### src/rtl/ooo_pkg.sv
// ooo_pkg: types and constants shared by the fetch front end.
//   word_t         32-bit machine word
//   fetch_entry_t  {instr, pc} pair held in the fetch output buffer
//   INSTR_BYTES    instruction size in bytes (PC increment)
//   word_align()   clears the byte-offset bits of an address
package ooo_pkg;

  typedef logic [31:0] word_t;

  typedef struct packed {
    word_t instr;
    word_t pc;
  } fetch_entry_t;

  localparam int unsigned INSTR_BYTES = 4;

  function automatic word_t word_align(input word_t addr);
    return addr & ~word_t'(INSTR_BYTES - 1);
  endfunction

endpackage

### src/rtl/fetch_stage_if.sv
// fetch_stage_if: bus signals between the fetch stage, the instruction
// memory, branch resolution and the decoder.
//   master : fetch stage side (drives imem request and decoder outputs)
//   slave  : environment side (memory, back end, decoder)
//   o_imem_req/o_imem_addr   fetch request and word address
//   i_imem_rdata             instruction word, one cycle after the request
//   i_redirect_valid/_pc     redirect from branch resolution
//   o_valid/o_instruction/o_pc/i_ready  decoder handshake
interface fetch_stage_if;
  import ooo_pkg::*;

  logic  o_imem_req;
  word_t o_imem_addr;
  word_t i_imem_rdata;
  logic  i_redirect_valid;
  word_t i_redirect_pc;
  logic  o_valid;
  word_t o_instruction;
  word_t o_pc;
  logic  i_ready;

  modport master (
    output o_imem_req, o_imem_addr, o_valid, o_instruction, o_pc,
    input  i_imem_rdata, i_redirect_valid, i_redirect_pc, i_ready
  );

  modport slave (
    input  o_imem_req, o_imem_addr, o_valid, o_instruction, o_pc,
    output i_imem_rdata, i_redirect_valid, i_redirect_pc, i_ready
  );

endinterface

### src/rtl/fetch_buffer.sv
// fetch_buffer: 2-entry FIFO of fetch_entry_t feeding the decoder.
//   clk, rst_n   clock, synchronous active-low reset
//   push/push_data  write one entry (caller guarantees not full)
//   pop          remove head (ignored when empty)
//   flush        discard all entries; has priority over push and pop
//   valid/head   head entry, driven straight from a register
//   occ          current occupancy (0..2)
// A simultaneous push and pop retires the head first, then appends.
module fetch_buffer
  import ooo_pkg::*;
(
  input  logic         clk,
  input  logic         rst_n,
  input  logic         push,
  input  fetch_entry_t push_data,
  input  logic         pop,
  input  logic         flush,
  output logic         valid,
  output fetch_entry_t head,
  output logic [1:0]   occ
);

  fetch_entry_t slot0_q;
  fetch_entry_t slot1_q;
  logic [1:0]   occ_q;
  logic         do_pop;

  assign do_pop = pop && (occ_q != 2'd0);

  // slot0_q is always the head, so the decoder sees registered data
  always_ff @(posedge clk) begin
    if (!rst_n) begin
      occ_q   <= 2'd0;
      slot0_q <= '0;
      slot1_q <= '0;
    end else if (flush) begin
      occ_q <= 2'd0;
    end else begin
      case ({push, do_pop})
        2'b10: begin
          if (occ_q == 2'd0) slot0_q <= push_data;
          else               slot1_q <= push_data;
          occ_q <= occ_q + 2'd1;
        end
        2'b01: begin
          slot0_q <= slot1_q;
          occ_q   <= occ_q - 2'd1;
        end
        2'b11: begin
          if (occ_q == 2'd1) begin
            slot0_q <= push_data;
          end else begin
            slot0_q <= slot1_q;
            slot1_q <= push_data;
          end
        end
        default: ;
      endcase
    end
  end

  assign valid = (occ_q != 2'd0);
  assign head  = slot0_q;
  assign occ   = occ_q;

endmodule

### src/rtl/fetch_stage.sv
// fetch_stage: instruction fetch front end.
// Holds the PC, issues one word per cycle to a fixed 1-cycle-latency
// instruction memory, buffers responses in fetch_buffer and presents
// {instruction, pc} to the decoder. Redirects flush all wrong-path state.
//   clk, rst_n      clock, synchronous active-low reset
//   fif (master)    imem request/response, redirect, decoder handshake
//   o_stall_cycles  cycles with o_valid && !i_ready (saturating), only
//                   present when FETCH_STALL_CNT_EN is defined
// Parameters: RESET_PC (4-byte aligned), BUF_DEPTH (must be 2).
module fetch_stage
  import ooo_pkg::*;
#(
  parameter word_t RESET_PC  = 32'h0000_0000,
  parameter int    BUF_DEPTH = 2
) (
  input  logic          clk,
  input  logic          rst_n,
  fetch_stage_if.master fif
`ifdef FETCH_STALL_CNT_EN
  ,
  output word_t         o_stall_cycles
`endif
);

  if (BUF_DEPTH != 2) begin : g_bad_depth
    $error("fetch_stage: BUF_DEPTH must be 2");
  end
  if (RESET_PC[1:0] != 2'b00) begin : g_bad_reset_pc
    $error("fetch_stage: RESET_PC must be 4-byte aligned");
  end

  word_t        pc_q;
  word_t        req_pc_q;
  logic         inflight_q;
  logic [1:0]   occ;
  logic [2:0]   credits;
  logic         pop;
  logic         issue;
  logic         push;
  fetch_entry_t head;
  fetch_entry_t push_data;

  assign pop     = fif.o_valid && fif.i_ready;
  assign credits = {1'b0, occ} + {2'b00, inflight_q};

  // Buffered plus in-flight words never exceed the buffer size; a pop in
  // the same cycle frees the slot the new response will need.
  assign issue = rst_n && !fif.i_redirect_valid && ((credits < 3'd2) || pop);
  assign push  = inflight_q && !fif.i_redirect_valid;

  assign push_data = '{instr: fif.i_imem_rdata, pc: req_pc_q};

  always_ff @(posedge clk) begin
    if (!rst_n) begin
      pc_q       <= RESET_PC;
      req_pc_q   <= RESET_PC;
      inflight_q <= 1'b0;
    end else if (fif.i_redirect_valid) begin
      pc_q       <= word_align(fif.i_redirect_pc);
      inflight_q <= 1'b0;
    end else begin
      inflight_q <= issue;
      if (issue) begin
        req_pc_q <= pc_q;
        pc_q     <= pc_q + word_t'(INSTR_BYTES);
      end
    end
  end

  fetch_buffer u_buf (
    .clk       (clk),
    .rst_n     (rst_n),
    .push      (push),
    .push_data (push_data),
    .pop       (pop),
    .flush     (fif.i_redirect_valid),
    .valid     (fif.o_valid),
    .head      (head),
    .occ       (occ)
  );

  assign fif.o_imem_req    = issue;
  assign fif.o_imem_addr   = pc_q;
  assign fif.o_instruction = head.instr;
  assign fif.o_pc          = head.pc;

`ifdef FETCH_STALL_CNT_EN
  word_t stall_q;

  always_ff @(posedge clk) begin
    if (!rst_n) begin
      stall_q <= '0;
    end else if (fif.o_valid && !fif.i_ready && (stall_q != '1)) begin
      stall_q <= stall_q + 32'd1;
    end
  end

  assign o_stall_cycles = stall_q;
`endif

endmodule

### src/flat_wrapper.sv
// flat-port wrapper written by rule: the top's interface ports become plain ports
module fetch_stage_flat import ooo_pkg::*;
#(
  parameter word_t RESET_PC  = 32'h0000_0000,
  parameter int    BUF_DEPTH = 2
)
  (clk, rst_n, fif_o_imem_req, fif_o_imem_addr, fif_o_valid, fif_o_instruction, fif_o_pc, fif_i_imem_rdata, fif_i_redirect_valid, fif_i_redirect_pc, fif_i_ready);
  fetch_stage_if fif_i ();
  input  logic clk;
  input  logic rst_n;
  output wire logic [$bits(fif_i.o_imem_req)-1:0] fif_o_imem_req;
  output wire logic [$bits(fif_i.o_imem_addr)-1:0] fif_o_imem_addr;
  output wire logic [$bits(fif_i.o_valid)-1:0] fif_o_valid;
  output wire logic [$bits(fif_i.o_instruction)-1:0] fif_o_instruction;
  output wire logic [$bits(fif_i.o_pc)-1:0] fif_o_pc;
  input wire logic [$bits(fif_i.i_imem_rdata)-1:0] fif_i_imem_rdata;
  input wire logic [$bits(fif_i.i_redirect_valid)-1:0] fif_i_redirect_valid;
  input wire logic [$bits(fif_i.i_redirect_pc)-1:0] fif_i_redirect_pc;
  input wire logic [$bits(fif_i.i_ready)-1:0] fif_i_ready;
  assign fif_o_imem_req = fif_i.o_imem_req;
  assign fif_o_imem_addr = fif_i.o_imem_addr;
  assign fif_o_valid = fif_i.o_valid;
  assign fif_o_instruction = fif_i.o_instruction;
  assign fif_o_pc = fif_i.o_pc;
  assign fif_i.i_imem_rdata = fif_i_imem_rdata;
  assign fif_i.i_redirect_valid = fif_i_redirect_valid;
  assign fif_i.i_redirect_pc = fif_i_redirect_pc;
  assign fif_i.i_ready = fif_i_ready;
  fetch_stage #(.RESET_PC(RESET_PC), .BUF_DEPTH(BUF_DEPTH)) u_core (.clk(clk), .rst_n(rst_n), .fif(fif_i));
endmodule
### config.mk
export PLATFORM = asap7
export DESIGN_NAME = fetch_stage_flat
export DESIGN_NICKNAME = d
export VERILOG_FILES = /design/src/rtl/ooo_pkg.sv /design/src/rtl/fetch_stage_if.sv /design/src/rtl/fetch_buffer.sv /design/src/rtl/fetch_stage.sv /design/src/flat_wrapper.sv
export SDC_FILE = /design/constraint.sdc
export NUM_CORES = 1
export LEC_CHECK = 0
export ABC_CLOCK_PERIOD_IN_PS = 820
export BUFFER_PORTS_ARGS = -buffer_cell BUFx2_ASAP7_75t_R
export CAP_MARGIN = 15
export CORE_MARGIN = 1
export CORE_UTILIZATION = 35
export CORNER = TC
export DETAILED_ROUTE_END_ITERATION = 10
export GPL_TIMING_DRIVEN = 0
export PLACE_DENSITY_LB_ADDON = 0.08
export SLEW_MARGIN = 25
export SYNTH_ARGS = -nofsm -noshare
export SYNTH_HDL_FRONTEND = slang
export SYNTH_HIERARCHICAL = 1
export SYNTH_MINIMUM_KEEP_SIZE = 0
export SYNTH_SLANG_ARGS = --single-unit
### constraint.sdc
# times in ps, capacitances in fF
create_clock -name clk -period 820 [get_ports clk]
set_input_delay 41 -clock clk [delete_from_list [all_inputs] [get_ports clk]]
set_output_delay 41 -clock clk [all_outputs]
set_load 1 [all_outputs]
; ---- Word level (Yosys, flattened, before mapping)
; Cells that the tools add are included.
; Widths: inputs -> output; s select.
[totals]
ff_bits = 195
out_inout_bits = 98
word_cells = 49
[classes]
add_sub_neg = 4
n_lt_le_gt_ge = 1
n_eq_ne = 7
muxes = 9
bitwise = 2
n_reduce_logical = 17
[ops]
columns = operator, n
row1 = $mux 64, 4
row2 = $pmux 64 s3, 1
row3 = $pmux 64 s2, 1
row4 = $mux 32, 2
row5 = $add 32x3->32 const B, 1
row6 = $reduce_bool 2->1, 4
row7 = $ne 2x2->1 const B, 3
row8 = $logic_and 1x1->1, 5
row9 = $eq 2x1->1 const B, 2
row10 = $eq 2x2->1 const B, 2
row11 = $pmux 2 s2, 1
row12 = $reduce_and 4->1, 1
row13 = $add 2x1->3, 1
row14 = $lt 3x2->1 const B, 1
row15 = $reduce_and 3->1, 1
row16 = $reduce_bool 3->1, 1
row17 = $add 2x1->2 const B, 1
row18 = $logic_not 2->1, 1
row19 = $not 1->1, 2
row20 = $reduce_and 2->1, 1
row21 = $reduce_or 2->1, 1
row22 = $sub 2x1->2 const B, 1
row23 = $logic_not 1->1, 1
row24 = $logic_or 1x1->1, 1

; ---- Logic depth before layout (Yosys ltp)
; Gate-level depths: netlist (run 1).
[logic_depth]
word_depth = 6
ltp_mapped = 10

; ---- Cells and area by module
; The synthesis (run 1) kept the hierarchy.
[by_module_without_submodules]
columns = mod, instances, cells_per_inst, area_per_inst_um2
row1 = fetch_buffer, 1, 596, 81.852
row2 = fetch_stage, 1, 395, 46.758

; ---- Worst setup path after synthesis (run 1)
; OpenSTA, ideal clock, no wires.
[synth_timing]
path_type = register -> register
startpoint = register u_core.pc_q[3], in the netlist u_core/fif.o_imem_addr[3]
endpoint = register u_core.pc_q[30], in the netlist u_core/fif.o_imem_addr[30]
setup_ps = 20.1
t_arrival_ps = 327.9
required_ps = 799.9
slack_ps = 472.0
stages_incl_launch_ff = 8
n_path_buf = 1
cell_sequence = DFFHQNx1 > OR5x1 > BUFx3 > OR4x1 > OR5x1 > OR4x1 > NAND3x1 > OA211x2
[synth_via]
elab_chain_len = 3
[synth_lines]
columns = element, line
row1 = start: declaration, fetch_stage.sv:32  ; word_t pc_q;
row2 = start signal: assignment, fetch_stage.sv:59  ; pc_q <= word_align(fif.i_redirect_pc);
row3 = start signal: assignment, fetch_stage.sv:65  ; pc_q <= pc_q + word_t'(INSTR_BYTES);
row4 = $add 32x3->32, fetch_stage.sv:65
row5 = $mux 32, fetch_stage.sv:63  ; if (issue) begin
row6 = $mux 32, fetch_stage.sv:58  ; end else if (fif.i_redirect_valid) begin
; Every way passes these cells. The select of a mux whose other input is x is not followed.
; A chain may end at the register's enable or synchronous reset.

; ---- Worst setup path after layout (run 1)
[layout_timing]
startpoint = register u_core.u_buf.occ_q[1], in the netlist u_core/u_buf/occ[1]
endpoint = output fif_o_imem_req
[layout_via]
elab_chain_len = 4
word_cells_on_any_way = 6
cone_classes = add/sub (1) / order compare (1) / reduce/logical (4)
[layout_lines]
columns = element, line
row1 = start: declaration, fetch_buffer.sv:25  ; logic [1:0] occ_q;
row2 = start signal: assignment, fetch_buffer.sv:43  ; occ_q <= occ_q + 2'd1;
row3 = start signal: assignment, fetch_buffer.sv:47  ; occ_q <= occ_q - 2'd1;
row4 = $reduce_bool 2->1, fetch_buffer.sv:62  ; assign valid = (occ_q != 2'd0);
row5 = $logic_and 1x1->1, fetch_stage.sv:43  ; assign pop = fif.o_valid && fif.i_ready;
row6 = named net u_core.pop, fetch_stage.sv:37  ; logic pop;
row7 = $logic_or 1x1->1, fetch_stage.sv:48  ; assign issue = rst_n && !fif.i_redirect_valid && ((credits < 3'd2) || pop);
row8 = $logic_and 1x1->1, fetch_stage.sv:48
row9 = end: declaration, flat_wrapper.sv:11  ; output wire logic [$bits(fif_i.o_imem_req)-1:0] fif_o_imem_req;
; The timed path passes the listed nets, and every way through them passes these cells.

==> summary.md, run 1 <==
| Metric | Value |
|---|---|
| Yosys top cell by area | DFFHQNx1 |
| Share of layout cells above drive strength 1 | 46.9% |
| CTS Buffer Depth | 2 |
| Finished Layout Cells | 1422 |
| RSZ-0062 raised after global routing | no |
| Final Routed Wirelength | 3300 um |
| Crit path DAT | 411 ps |
| Sequential share of power | 49.1% |
| Clk sink count | 191 |
| Reg-to-reg slack, setup | 442 ps |
| CTS root buf | BUFx4 |
| Most used DFF post-synth | DFFHQNx1 |
| Final Slew Violations | 0 |
| Critical Path Fanout Max | 10 |
| Core box area | 361 um^2 |
| Clock power share | 39.8% |
| CP dominant cell by count | BUFx2 |
| Pwr Density | 3760 nW/um^2 |
| Worst hold slack | 6.07 ps |
| Depth of the CTS H-tree | 4 |
| 1st-pass router iterations | 4 |
| Fmax | 2210 MHz |
| Post-synth top area share | 43.3% |
| Period utilization | 55.1% |
| Inst Count DP | 1297 |
| Max cap viols | 0 |
| Register area | 55.7 um^2 |
| Clock-pin transition on the worst setup and hold timing paths | 17 ps |
| CP endpoint kind | output port |
| Post-DR wirelength/cell | 2.32 um |
| Worst path required time | 779 ps |
| Worst Setup Start Kind | flip-flop |
| Vias | 9817 |
| First-pass GRT wire length | 4950 um |
| Sw Ratio | 23.5% |
| Most frequent cell after synthesis | DFFHQNx1 |
| CTS tree | built |
| Initial Util | 35.6% |
| Top cells by count, synth | DFFHQNx1, NAND2x1, INVx1, OA211x2, AO21x1 |
| Multi-input gate area | 58.2 um^2 |
| P_int | 0.000452 W |
| Std cell rows | 70 |
| Distinct cells, synth | 30 |
| # setup viols final | 0 |
| Worst clock skew | 6.06 ps |
| Worst Max-Slew Pin Slew | 119 ps |
| Tot Pwr | 0.000591 W |
| Worst VDD drop | 0.00155 V |
| Async S/R FF share, synth | 0% |
| Avg Cell Area, Syn | 0.130 um^2 |
| Dpl hpwl | 2400 um |
| Gr usage total | 8.77% |
| Post-synthesis register bit count | 191 |
| Fin area | 157 um^2 |
| Final net count | 1337 |
| Ant diodes | 0 |
| Vias in the first global route | 8921 |
| Post-Synthesis Cell Area | 129 um^2 |
| Minimum clock period | 452 ps |
| Mapped Cells | 991 |
| Post-Route Setup TNS | 0 ps |
| CP max stage delay | 53 ps |
| Crit-path slowest cell | DFFHQNx1 |
| Num ports | 166 |
| Die height | 21.2 um |
| Hold Crit Class | in2reg |
| GPL Wtd Cong | 0.548 |
| Status | finished clean |
| Routed Antenna Nets | 0 |
| Worst Setup Path Type | reg2out |
| Max-slew headroom | 62.8% |
| Logic gate share of total power | 11.0% |
| Filler cell count | 1927 |
| Layout area overhead | 22.1% |
| Placed cell area | 145 um^2 |
| NetSw | 0.000139 W |
| Worst-Skew Late Latency | 87 ps |
| PortBufs | 161 |
| DR iter-0 viols | 214 |
| DIE AREA | 448 um^2 |
| CP Cell Sequence | BUFx6f, NAND2x2, AND2x2, OA21x2, NAND2x1, INVx1, BUFx2, BUFx2, BUFx2 |
| Final Hold Viols | 0 |
| Total CTS buffers | 17 |
| LEAKAGE | 157 nW |
| Seq/Total Area, Yosys | 43.3% |
| Largest net degree at the start of global routing | 17 |
| # DRC | 0 |
| Syn. warnings | 34 |
| Die width | 21.2 um |
| Synth top area cells | DFFHQNx1, NAND2x1, OA211x2 |
| GRT overflow | 0 |
| Vias per cell | 6.90 |
-- critical path: cells and delay by family, from the launching register on --
family                 cells  cell delay [ps]
AO/OA/AOI/OAI              1               37
buffers and inverters      5              156
flip-flops                 1               53
AND/OR/NAND/NOR            3               73
-- registers in the layout, summed over array words and instances, names as in the netlist --
signal,count
u_core/fif.o_imem_addr,30
u_core/inflight_q,1
u_core/req_pc_q,30
u_core/u_buf/head,64
u_core/u_buf/occ,2
u_core/u_buf/slot1_q,64
-- worst paths after layout --
check | cells after the start | from | end
max | 9 | u_core/u_buf/occ[1]$_SDFFE_PP0P_ | fif_o_imem_req
min | 4 | fif_i_redirect_pc[2] | u_core/fif.o_imem_addr[2]$_SDFFE_PN0P_
max reg2reg | 7 | u_core/fif.o_imem_addr[3]$_SDFFE_PN0P_ | u_core/fif.o_imem_addr[30]$_SDFFE_PN0P_
min reg2reg | 1 | u_core/req_pc_q[28]$_SDFFE_PN0P_ | u_core/req_pc_q[28]$_SDFFE_PN0P_
-- through the flow --
stage / setup WS, ps / utilization [%]
after floorplan: 472 / -
after global placement: 446 / 40.0
after detailed placement: 445 / 40.0
after CTS: 362 / 43.1
after global routing: 347 / 43.5
final: 368 / 43.5
-- kinds of logic after synthesis --
logic type	synth area share [%]
AO/OA/AOI/OAI	25.3
other	0.0340
flip-flops	43.3
buffers and inverters	11.4
XOR/XNOR	0.998
AND/OR/NAND/NOR	19.0
-- power groups by stage --
| stage | combinational (W) | sequential [W] | clock, W |
|---|---|---|---|
| finish | 0.0000653 | 0.000290 | 0.000235 |
| global route | 0.0000690 | 0.000290 | 0.000247 |
| CTS | 0.0000643 | 0.000290 | 0.000239 |
| detailed placement | 0.0000583 | 0.000300 | 0 |
| global placement | 0.0000582 | 0.000300 | 0 |
| floorplan | 0.0000403 | 0.000299 | 0 |
-- what timing repair did --
item                                   4_1_cts  5_1_grt
endpoints found under the hold margin       91       19
hold buffers                                74       19
setup buffers                                0        0
resized for setup                            0        0
-- area by class of cell --
type                            instances  area share, %
Tap cell                              140           2.60
Tie cell                                6          0.167
Timing Repair Buffer                  254           11.8
Inverter                              136           3.79
Clock inverter                          5          0.269
Buffer                                 88           5.53
Multi-Input combinational cell        575           37.1
Clock buffer                           27           3.32
Sequential cell                       191           35.5
-- routing by layer --
| metal | wire [um] | track usage, % | part of all wire [%] | up-vias |
|---|---|---|---|---|
| M1 | - | - | - | 3941 |
| M2 | 1480 | 21.5 | 45 | 5293 |
| M3 | 1520 | 16.7 | 46 | 495 |
| M4 | 233 | 2.56 | 7.1 | 88 |
| M5 | 75 | 2.14 | 2.3 | 0 |
| M6 | 0 | 0 | 0 | 0 |
| M7 | 0 | 0 | 0 | - |
-- cell usage in the layout, fill, tap and decap left out, types with 2 or more instances in the layout --
master | netlist | layout
OR2x2 | 4 | 4
AO21x1 | 81 | 81
BUFx2 | 56 | 313
OA21x2 | 26 | 26
BUFx4f | 0 | 3
OAI21x1 | 13 | 13
AO32x1 | 5 | 5
BUFx12f | 7 | 7
INVx5 | 0 | 2
XNOR2x2 | 8 | 8
INVx1 | 136 | 136
AO32x2 | 60 | 60
BUFx6f | 10 | 10
TIELOx1 | 1 | 6
AND4x1 | 3 | 3
AND3x1 | 25 | 25
INVx3 | 0 | 3
BUFx10 | 0 | 18
OR3x1 | 26 | 26
OR5x1 | 6 | 6
NOR2x1 | 7 | 7
OR4x1 | 12 | 12
BUFx3 | 15 | 15
NAND2x1 | 163 | 163
AND2x2 | 23 | 23
DFFHQNx1 | 191 | 191
OA211x2 | 103 | 103
BUFx24 | 0 | 2
AOI21x1 | 4 | 4
(Power assumes the default switching activity.)
==> inputs of run 2 (changes only) <==
ABC_CLOCK_PERIOD_IN_PS = 470   (was 820)
clock period = 470 ps   (was 820 ps; I/O delays follow)
==> run 2 against run 1 <==
  * Cell area is 3.0% higher
  * Via count increased by 2.8%
  * Die area did not move
  * Clock skew is 0.10 ps higher
  * Sequential share of layout area fell by 1.0 points
  * Register-to-register slack worse by 370 ps
  * Non-clock buffer count is 65 higher
  * Critical path depth unchanged
  * Critical path type unchanged
  * Largest cell class unchanged
  * Largest power group unchanged
==> summary.md, run 2 (synthesized netlist as in run 1, its figures left out) <==
| Metric | Value |
|---|---|
| PortBufs | 161 |
| Crit path DAT | 412 ps |
| CP dominant cell by count | BUFx2 |
| Gr usage total | 8.93% |
| Fmax | 2300 MHz |
| Ant diodes | 0 |
| Largest net degree at the start of global routing | 17 |
| Period utilization | 92.6% |
| Depth of the CTS H-tree | 4 |
| Pwr Density | 6410 nW/um^2 |
| 1st-pass router iterations | 4 |
| Worst setup margin | 34.6 ps |
| Worst clock skew | 6.16 ps |
| Worst hold slack | 5.55 ps |
| Most common cell after layout, fill and taps aside | BUFx2 |
| M3 wire length | 1560 um |
| LEAKAGE | 163 nW |
| Fin area | 162 um^2 |
| CP max stage delay | 53 ps |
| Clk sink count | 191 |
| Initial Util | 35.6% |
| CTS root buf | BUFx4 |
| Hold Crit Class | in2reg |
| Worst Setup Start Kind | flip-flop |
| Minimum clock period | 435 ps |
| CTS resizes | 0 |
| Crit-path slowest cell | DFFHQNx1 |
| Core box area | 361 um^2 |
| Setup Fix Bufs, Post-CTS | 0 |
| Final Routed Wirelength | 3350 um |
| Post-Place Worst Slack | 95.4 ps |
| Filler cell count | 1965 |
| Die height | 21.2 um |
| GRT overflow | 0 |
| CP Cell Sequence | BUFx6f, NAND2x2, AND2x2, OA21x2, NAND2x1, INVx1, BUFx2, BUFx2, BUFx2 |
| M4 wire len | 239 um |
| CTS Buffer Depth | 2 |
| Die width | 21.2 um |
| Total CTS buffers | 17 |
| Worst path required time | 447 ps |
| DR iter-0 viols | 186 |
| Final net count | 1402 |
| Vias per cell | 6.78 |
| Post-Route Setup TNS | 0 ps |
| Worst Max-Slew Pin Slew | 121 ps |
| RSZ-0062 raised after global routing | no |
| Worst Setup Path Type | reg2out |
| Num ports | 166 |
| Dpl hpwl | 2400 um |
| Multi-input gate area | 58.2 um^2 |
| Worst VDD drop | 0.00270 V |
| Critical Path Fanout Max | 10 |
| # setup viols final | 0 |
| Register area | 55.7 um^2 |
| Placed cell area | 145 um^2 |
| Vias | 10100 |
| Max-slew headroom | 62.2% |
| WL M2 | 1480 um |
| CTS tree | built |
| Post-DR wirelength/cell | 2.25 um |
| Final Slew Violations | 0 |
| Std cell rows | 70 |
| First-pass GRT wire length | 5070 um |
| Tot Pwr | 0.00104 W |
| Max cap viols | 0 |
| GPL Wtd Cong | 0.548 |
| Final Hold Viols | 0 |
| Worst-Skew Late Latency | 87 ps |
| # DRC | 0 |
| CP endpoint kind | output port |
| Share of layout cells above drive strength 1 | 49.4% |
| Clock-pin transition on the worst setup and hold timing paths | 17 ps |
| Layout area overhead | 25.8% |
| Status | finished clean |
| Routed Antenna Nets | 0 |
| Vias in the first global route | 9311 |
| Most frequent cells in the layout | BUFx2, DFFHQNx1, NAND2x1 |
| DIE AREA | 448 um^2 |
-- run 2: cell count changes in the layout (fill, tap and decap cells not counted) --
cell,delta
BUFx2,+65
-- run 2: path summary, 6_finish.rpt --
kind / from / to / slack [ps] / depth (start not counted)
setup / recovery: u_core/u_buf/occ[1]$_SDFFE_PP0P_ / fif_o_imem_req / 35 / 9
hold / removal: fif_i_redirect_pc[2] / u_core/fif.o_imem_addr[2]$_SDFFE_PN0P_ / 6 / 5
setup reg to reg: u_core/fif.o_imem_addr[3]$_SDFFE_PN0P_ / u_core/fif.o_imem_addr[30]$_SDFFE_PN0P_ / 75 / 8
hold reg to reg: u_core/req_pc_q[28]$_SDFFE_PN0P_ / u_core/req_pc_q[28]$_SDFFE_PN0P_ / 59 / 1
-- run 2: cell type report --
| cell class | count | area share (%) |
|---|---|---|
| Clock buffer | 27 | 3.23 |
| Inverter | 136 | 3.68 |
| Sequential cell | 191 | 34.4 |
| Tap cell | 140 | 2.52 |
| Clock inverter | 5 | 0.261 |
| Buffer | 88 | 5.37 |
| Tie cell | 6 | 0.162 |
| Timing Repair Buffer | 319 | 14.4 |
| Multi-Input combinational cell | 575 | 36.0 |
-- run 2: metrics by stage --
| step | std cells | utilization (%) |
|---|---|---|
| final | 1487 | 44.8 |
| after global routing | 1487 | 44.8 |
| after CTS | 1472 | 44.5 |
| after detailed placement | 1297 | 40.0 |
| after global placement | 1297 | 40.0 |
| after floorplan | 996 | - |
-- run 2: power breakdown --
group          switching (W)  leakage [nW]  internal, W
logic              0.0000554           112    0.0000656
clock network       0.000179          8.18     0.000232
registers         0.00000968          42.2     0.000497
-- run 2: timing repair --
action,4_1_cts,5_1_grt
endpoints found under the hold margin,97,15
setup endpoints to repair,0,0
hold buffers,143,15
-- run 2: worst max-delay path, delay by kind of cell, from the launching register on --
kind            cells  cell delay [ps]
compound gates      1               37
buf+inv             5              156
flops               1               53
simple gates        3               73
-- run 2: routing by layer --
metal / global-route usage [%] / vias up / part of all wire, %
M2: 21.7 / 5428 / 44
M1: - / 4071 / -
M4: 2.55 / 88 / 7.1
M5: 2.13 / 0 / 2.3
M6: 0 / 0 / 0
M3: 17.2 / 500 / 46
M7: 0 / - / 0
==> inputs of run 3 (changes only) <==
ABC_CLOCK_PERIOD_IN_PS = 435   (was 470)
clock period = 435 ps   (was 470 ps; I/O delays follow)
==> run 3 against run 2 <==
  * Cell count grew 0.34%
  * Utilization up 0.10 points
  * Largest power group unchanged
  * Critical path type unchanged
  * Worst setup slack worse by 11 ps
  * Clock-buffer cell count did not move
  * Flip-flop and latch count did not move
==> summary.md, run 3 (synthesized netlist as in run 1, its figures left out) <==
| Metric | Value |
|---|---|
| Status | finished clean |
| First-pass GRT wire length | 5100 um |
| 1st-pass router iterations | 4 |
| Most common cell after layout, fill and taps aside | BUFx2 |
| Max-slew headroom | 62.4% |
| Hold Crit Class | in2reg |
| Core box area | 361 um^2 |
| Post-Route Setup TNS | 0 ps |
| PortBufs | 161 |
| Worst path required time | 413 ps |
| Worst VDD drop | 0.00292 V |
| Pwr Density | 6910 nW/um^2 |
| CTS resizes | 0 |
| Ant diodes | 0 |
| LEAKAGE | 164 nW |
| NetSw | 0.000264 W |
| Critical Path Fanout Max | 19 |
| Vias in the first global route | 9395 |
| Finished Layout Cells | 1492 |
| Period utilization | 94.7% |
| Tot Pwr | 0.00112 W |
| Worst-Skew Late Latency | 87 ps |
| Vias per cell | 6.82 |
| Post-DR wirelength/cell | 2.25 um |
| GPL Wtd Cong | 0.548 |
| Minimum clock period | 412 ps |
| Depth of the CTS H-tree | 4 |
| Sw Ratio | 23.6% |
| # DRC | 0 |
| Worst Setup Start Kind | flip-flop |
| Worst Max-Slew Pin Slew | 120 ps |
| Die height | 21.2 um |
| Most frequent cells in the layout | BUFx2, DFFHQNx1, NAND2x1 |
| Sequential share of power | 48.8% |
| Logic gate share of total power | 11.5% |
| Fin util | 44.9% |
| Final net count | 1407 |
| Final Slew Violations | 0 |
| P_int | 0.000856 W |
| Placed cell area | 145 um^2 |
| Num ports | 166 |
| GRT overflow | 0 |
| Die width | 21.2 um |
| Clock power share | 39.6% |
| Final Routed Wirelength | 3360 um |
| RSZ-0062 raised after global routing | no |
| Vias | 10200 |
| Final Hold Viols | 0 |
| Clk sink count | 191 |
| Clock-pin transition on the worst setup and hold timing paths | 17 ps |
| CTS root buf | BUFx4 |
| Gr usage total | 8.98% |
| Fmax | 2430 MHz |
| Initial Util | 35.6% |
| Fin area | 162 um^2 |
| CTS tree | built |
| Share of layout cells above drive strength 1 | 49.6% |
| Total CTS buffers | 17 |
| Routed Antenna Nets | 0 |
| # setup viols final | 0 |
| Inst Count DP | 1297 |
| Layout area overhead | 26.1% |
| DR iter-0 viols | 183 |
| Largest net degree at the start of global routing | 20 |
| Dpl hpwl | 2400 um |
| Std cell rows | 70 |
| CP endpoint kind | output port |
| Max cap viols | 0 |
| DIE AREA | 448 um^2 |
| Crit path DAT | 390 ps |
| Setup Fix Bufs, Post-CTS | 0 |
| Worst Setup Path Type | reg2out |
| Worst clock skew | 6.08 ps |
| CTS Buffer Depth | 2 |
## run 3: cell types whose count changed in the layout (fill, tap and decap cells not counted)
cell,change
BUFx2,+5
## run 3: layout make-up
cell class / instances / area, um^2
Buffer: 87 / 8.62
Clock buffer: 27 / 5.22
Clock inverter: 5 / 0.423
Fill cell: 1965 / 199
Inverter: 136 / 5.95
Multi-Input combinational cell: 575 / 58.2
Sequential cell: 191 / 55.7
Tap cell: 140 / 4.08
Tie cell: 6 / 0.262
Timing Repair Buffer: 325 / 23.7
## run 3: power groups by stage
stage / Sequential [W] / Clock (W) / Combinational (W)
floorplan: 0.000564 / 0 / 0.0000759
global placement: 0.000566 / 0 / 0.000110
detailed placement: 0.000566 / 0 / 0.000110
CTS: 0.000548 / 0.000450 / 0.000130
global route: 0.000547 / 0.000465 / 0.000137
finish: 0.000547 / 0.000444 / 0.000129
## run 3: metrics by stage
stage | setup slack, ps | hold slack (ps)
3_3_place_gp | 61.2 | 50.6
6_report | 23.2 | 5.55
4_1_cts | 18.0 | 0.0256
3_5_place_dp | 60.4 | 50.5
5_1_grt | 2.83 | 0.0165
2_1_floorplan | 87.0 | 29.0
## run 3: worst paths after layout
| check | startpoint | to | slack (ps) | cells past startpoint |
|---|---|---|---|---|
| hold reg to reg | u_core/req_pc_q[28]$_SDFFE_PN0P_ | u_core/req_pc_q[28]$_SDFFE_PN0P_ | 60 | 1 |
| setup reg to reg | u_core/fif.o_imem_addr[3]$_SDFFE_PN0P_ | u_core/fif.o_imem_addr[30]$_SDFFE_PN0P_ | 41 | 8 |
| setup / recovery | u_core/u_buf/occ[1]$_SDFFE_PP0P_ | fif_o_imem_req | 23 | 8 |
| hold / removal | fif_i_redirect_pc[10] | u_core/fif.o_imem_addr[10]$_SDFFE_PN0P_ | 6 | 5 |
## run 3: repair_timing
item                       in CTS  in global routing
hold endpoints to repair       97                  2
setup endpoints to repair       1                  0
hold buffers                  162                  2
## run 3: critical path, cell delays in order, from the launching register on
cell and delay (ps):
DFFHQNx1 53, BUFx6f 26, NAND2x2 17, AND2x2 31, OA21x2 37, NAND2x1 25
INVx1 24, BUFx2 53, BUFx2 34
## run 3: routing by layer
metal / routed length, um / vias up / track usage (%)
M1: - / 4081 / -
M2: 1480 / 5502 / 21.8
M3: 1570 / 508 / 17.4
M4: 235 / 88 / 2.56
M5: 78 / 0 / 2.13
M6: 0 / 0 / 0
M7: 0 / - / 0
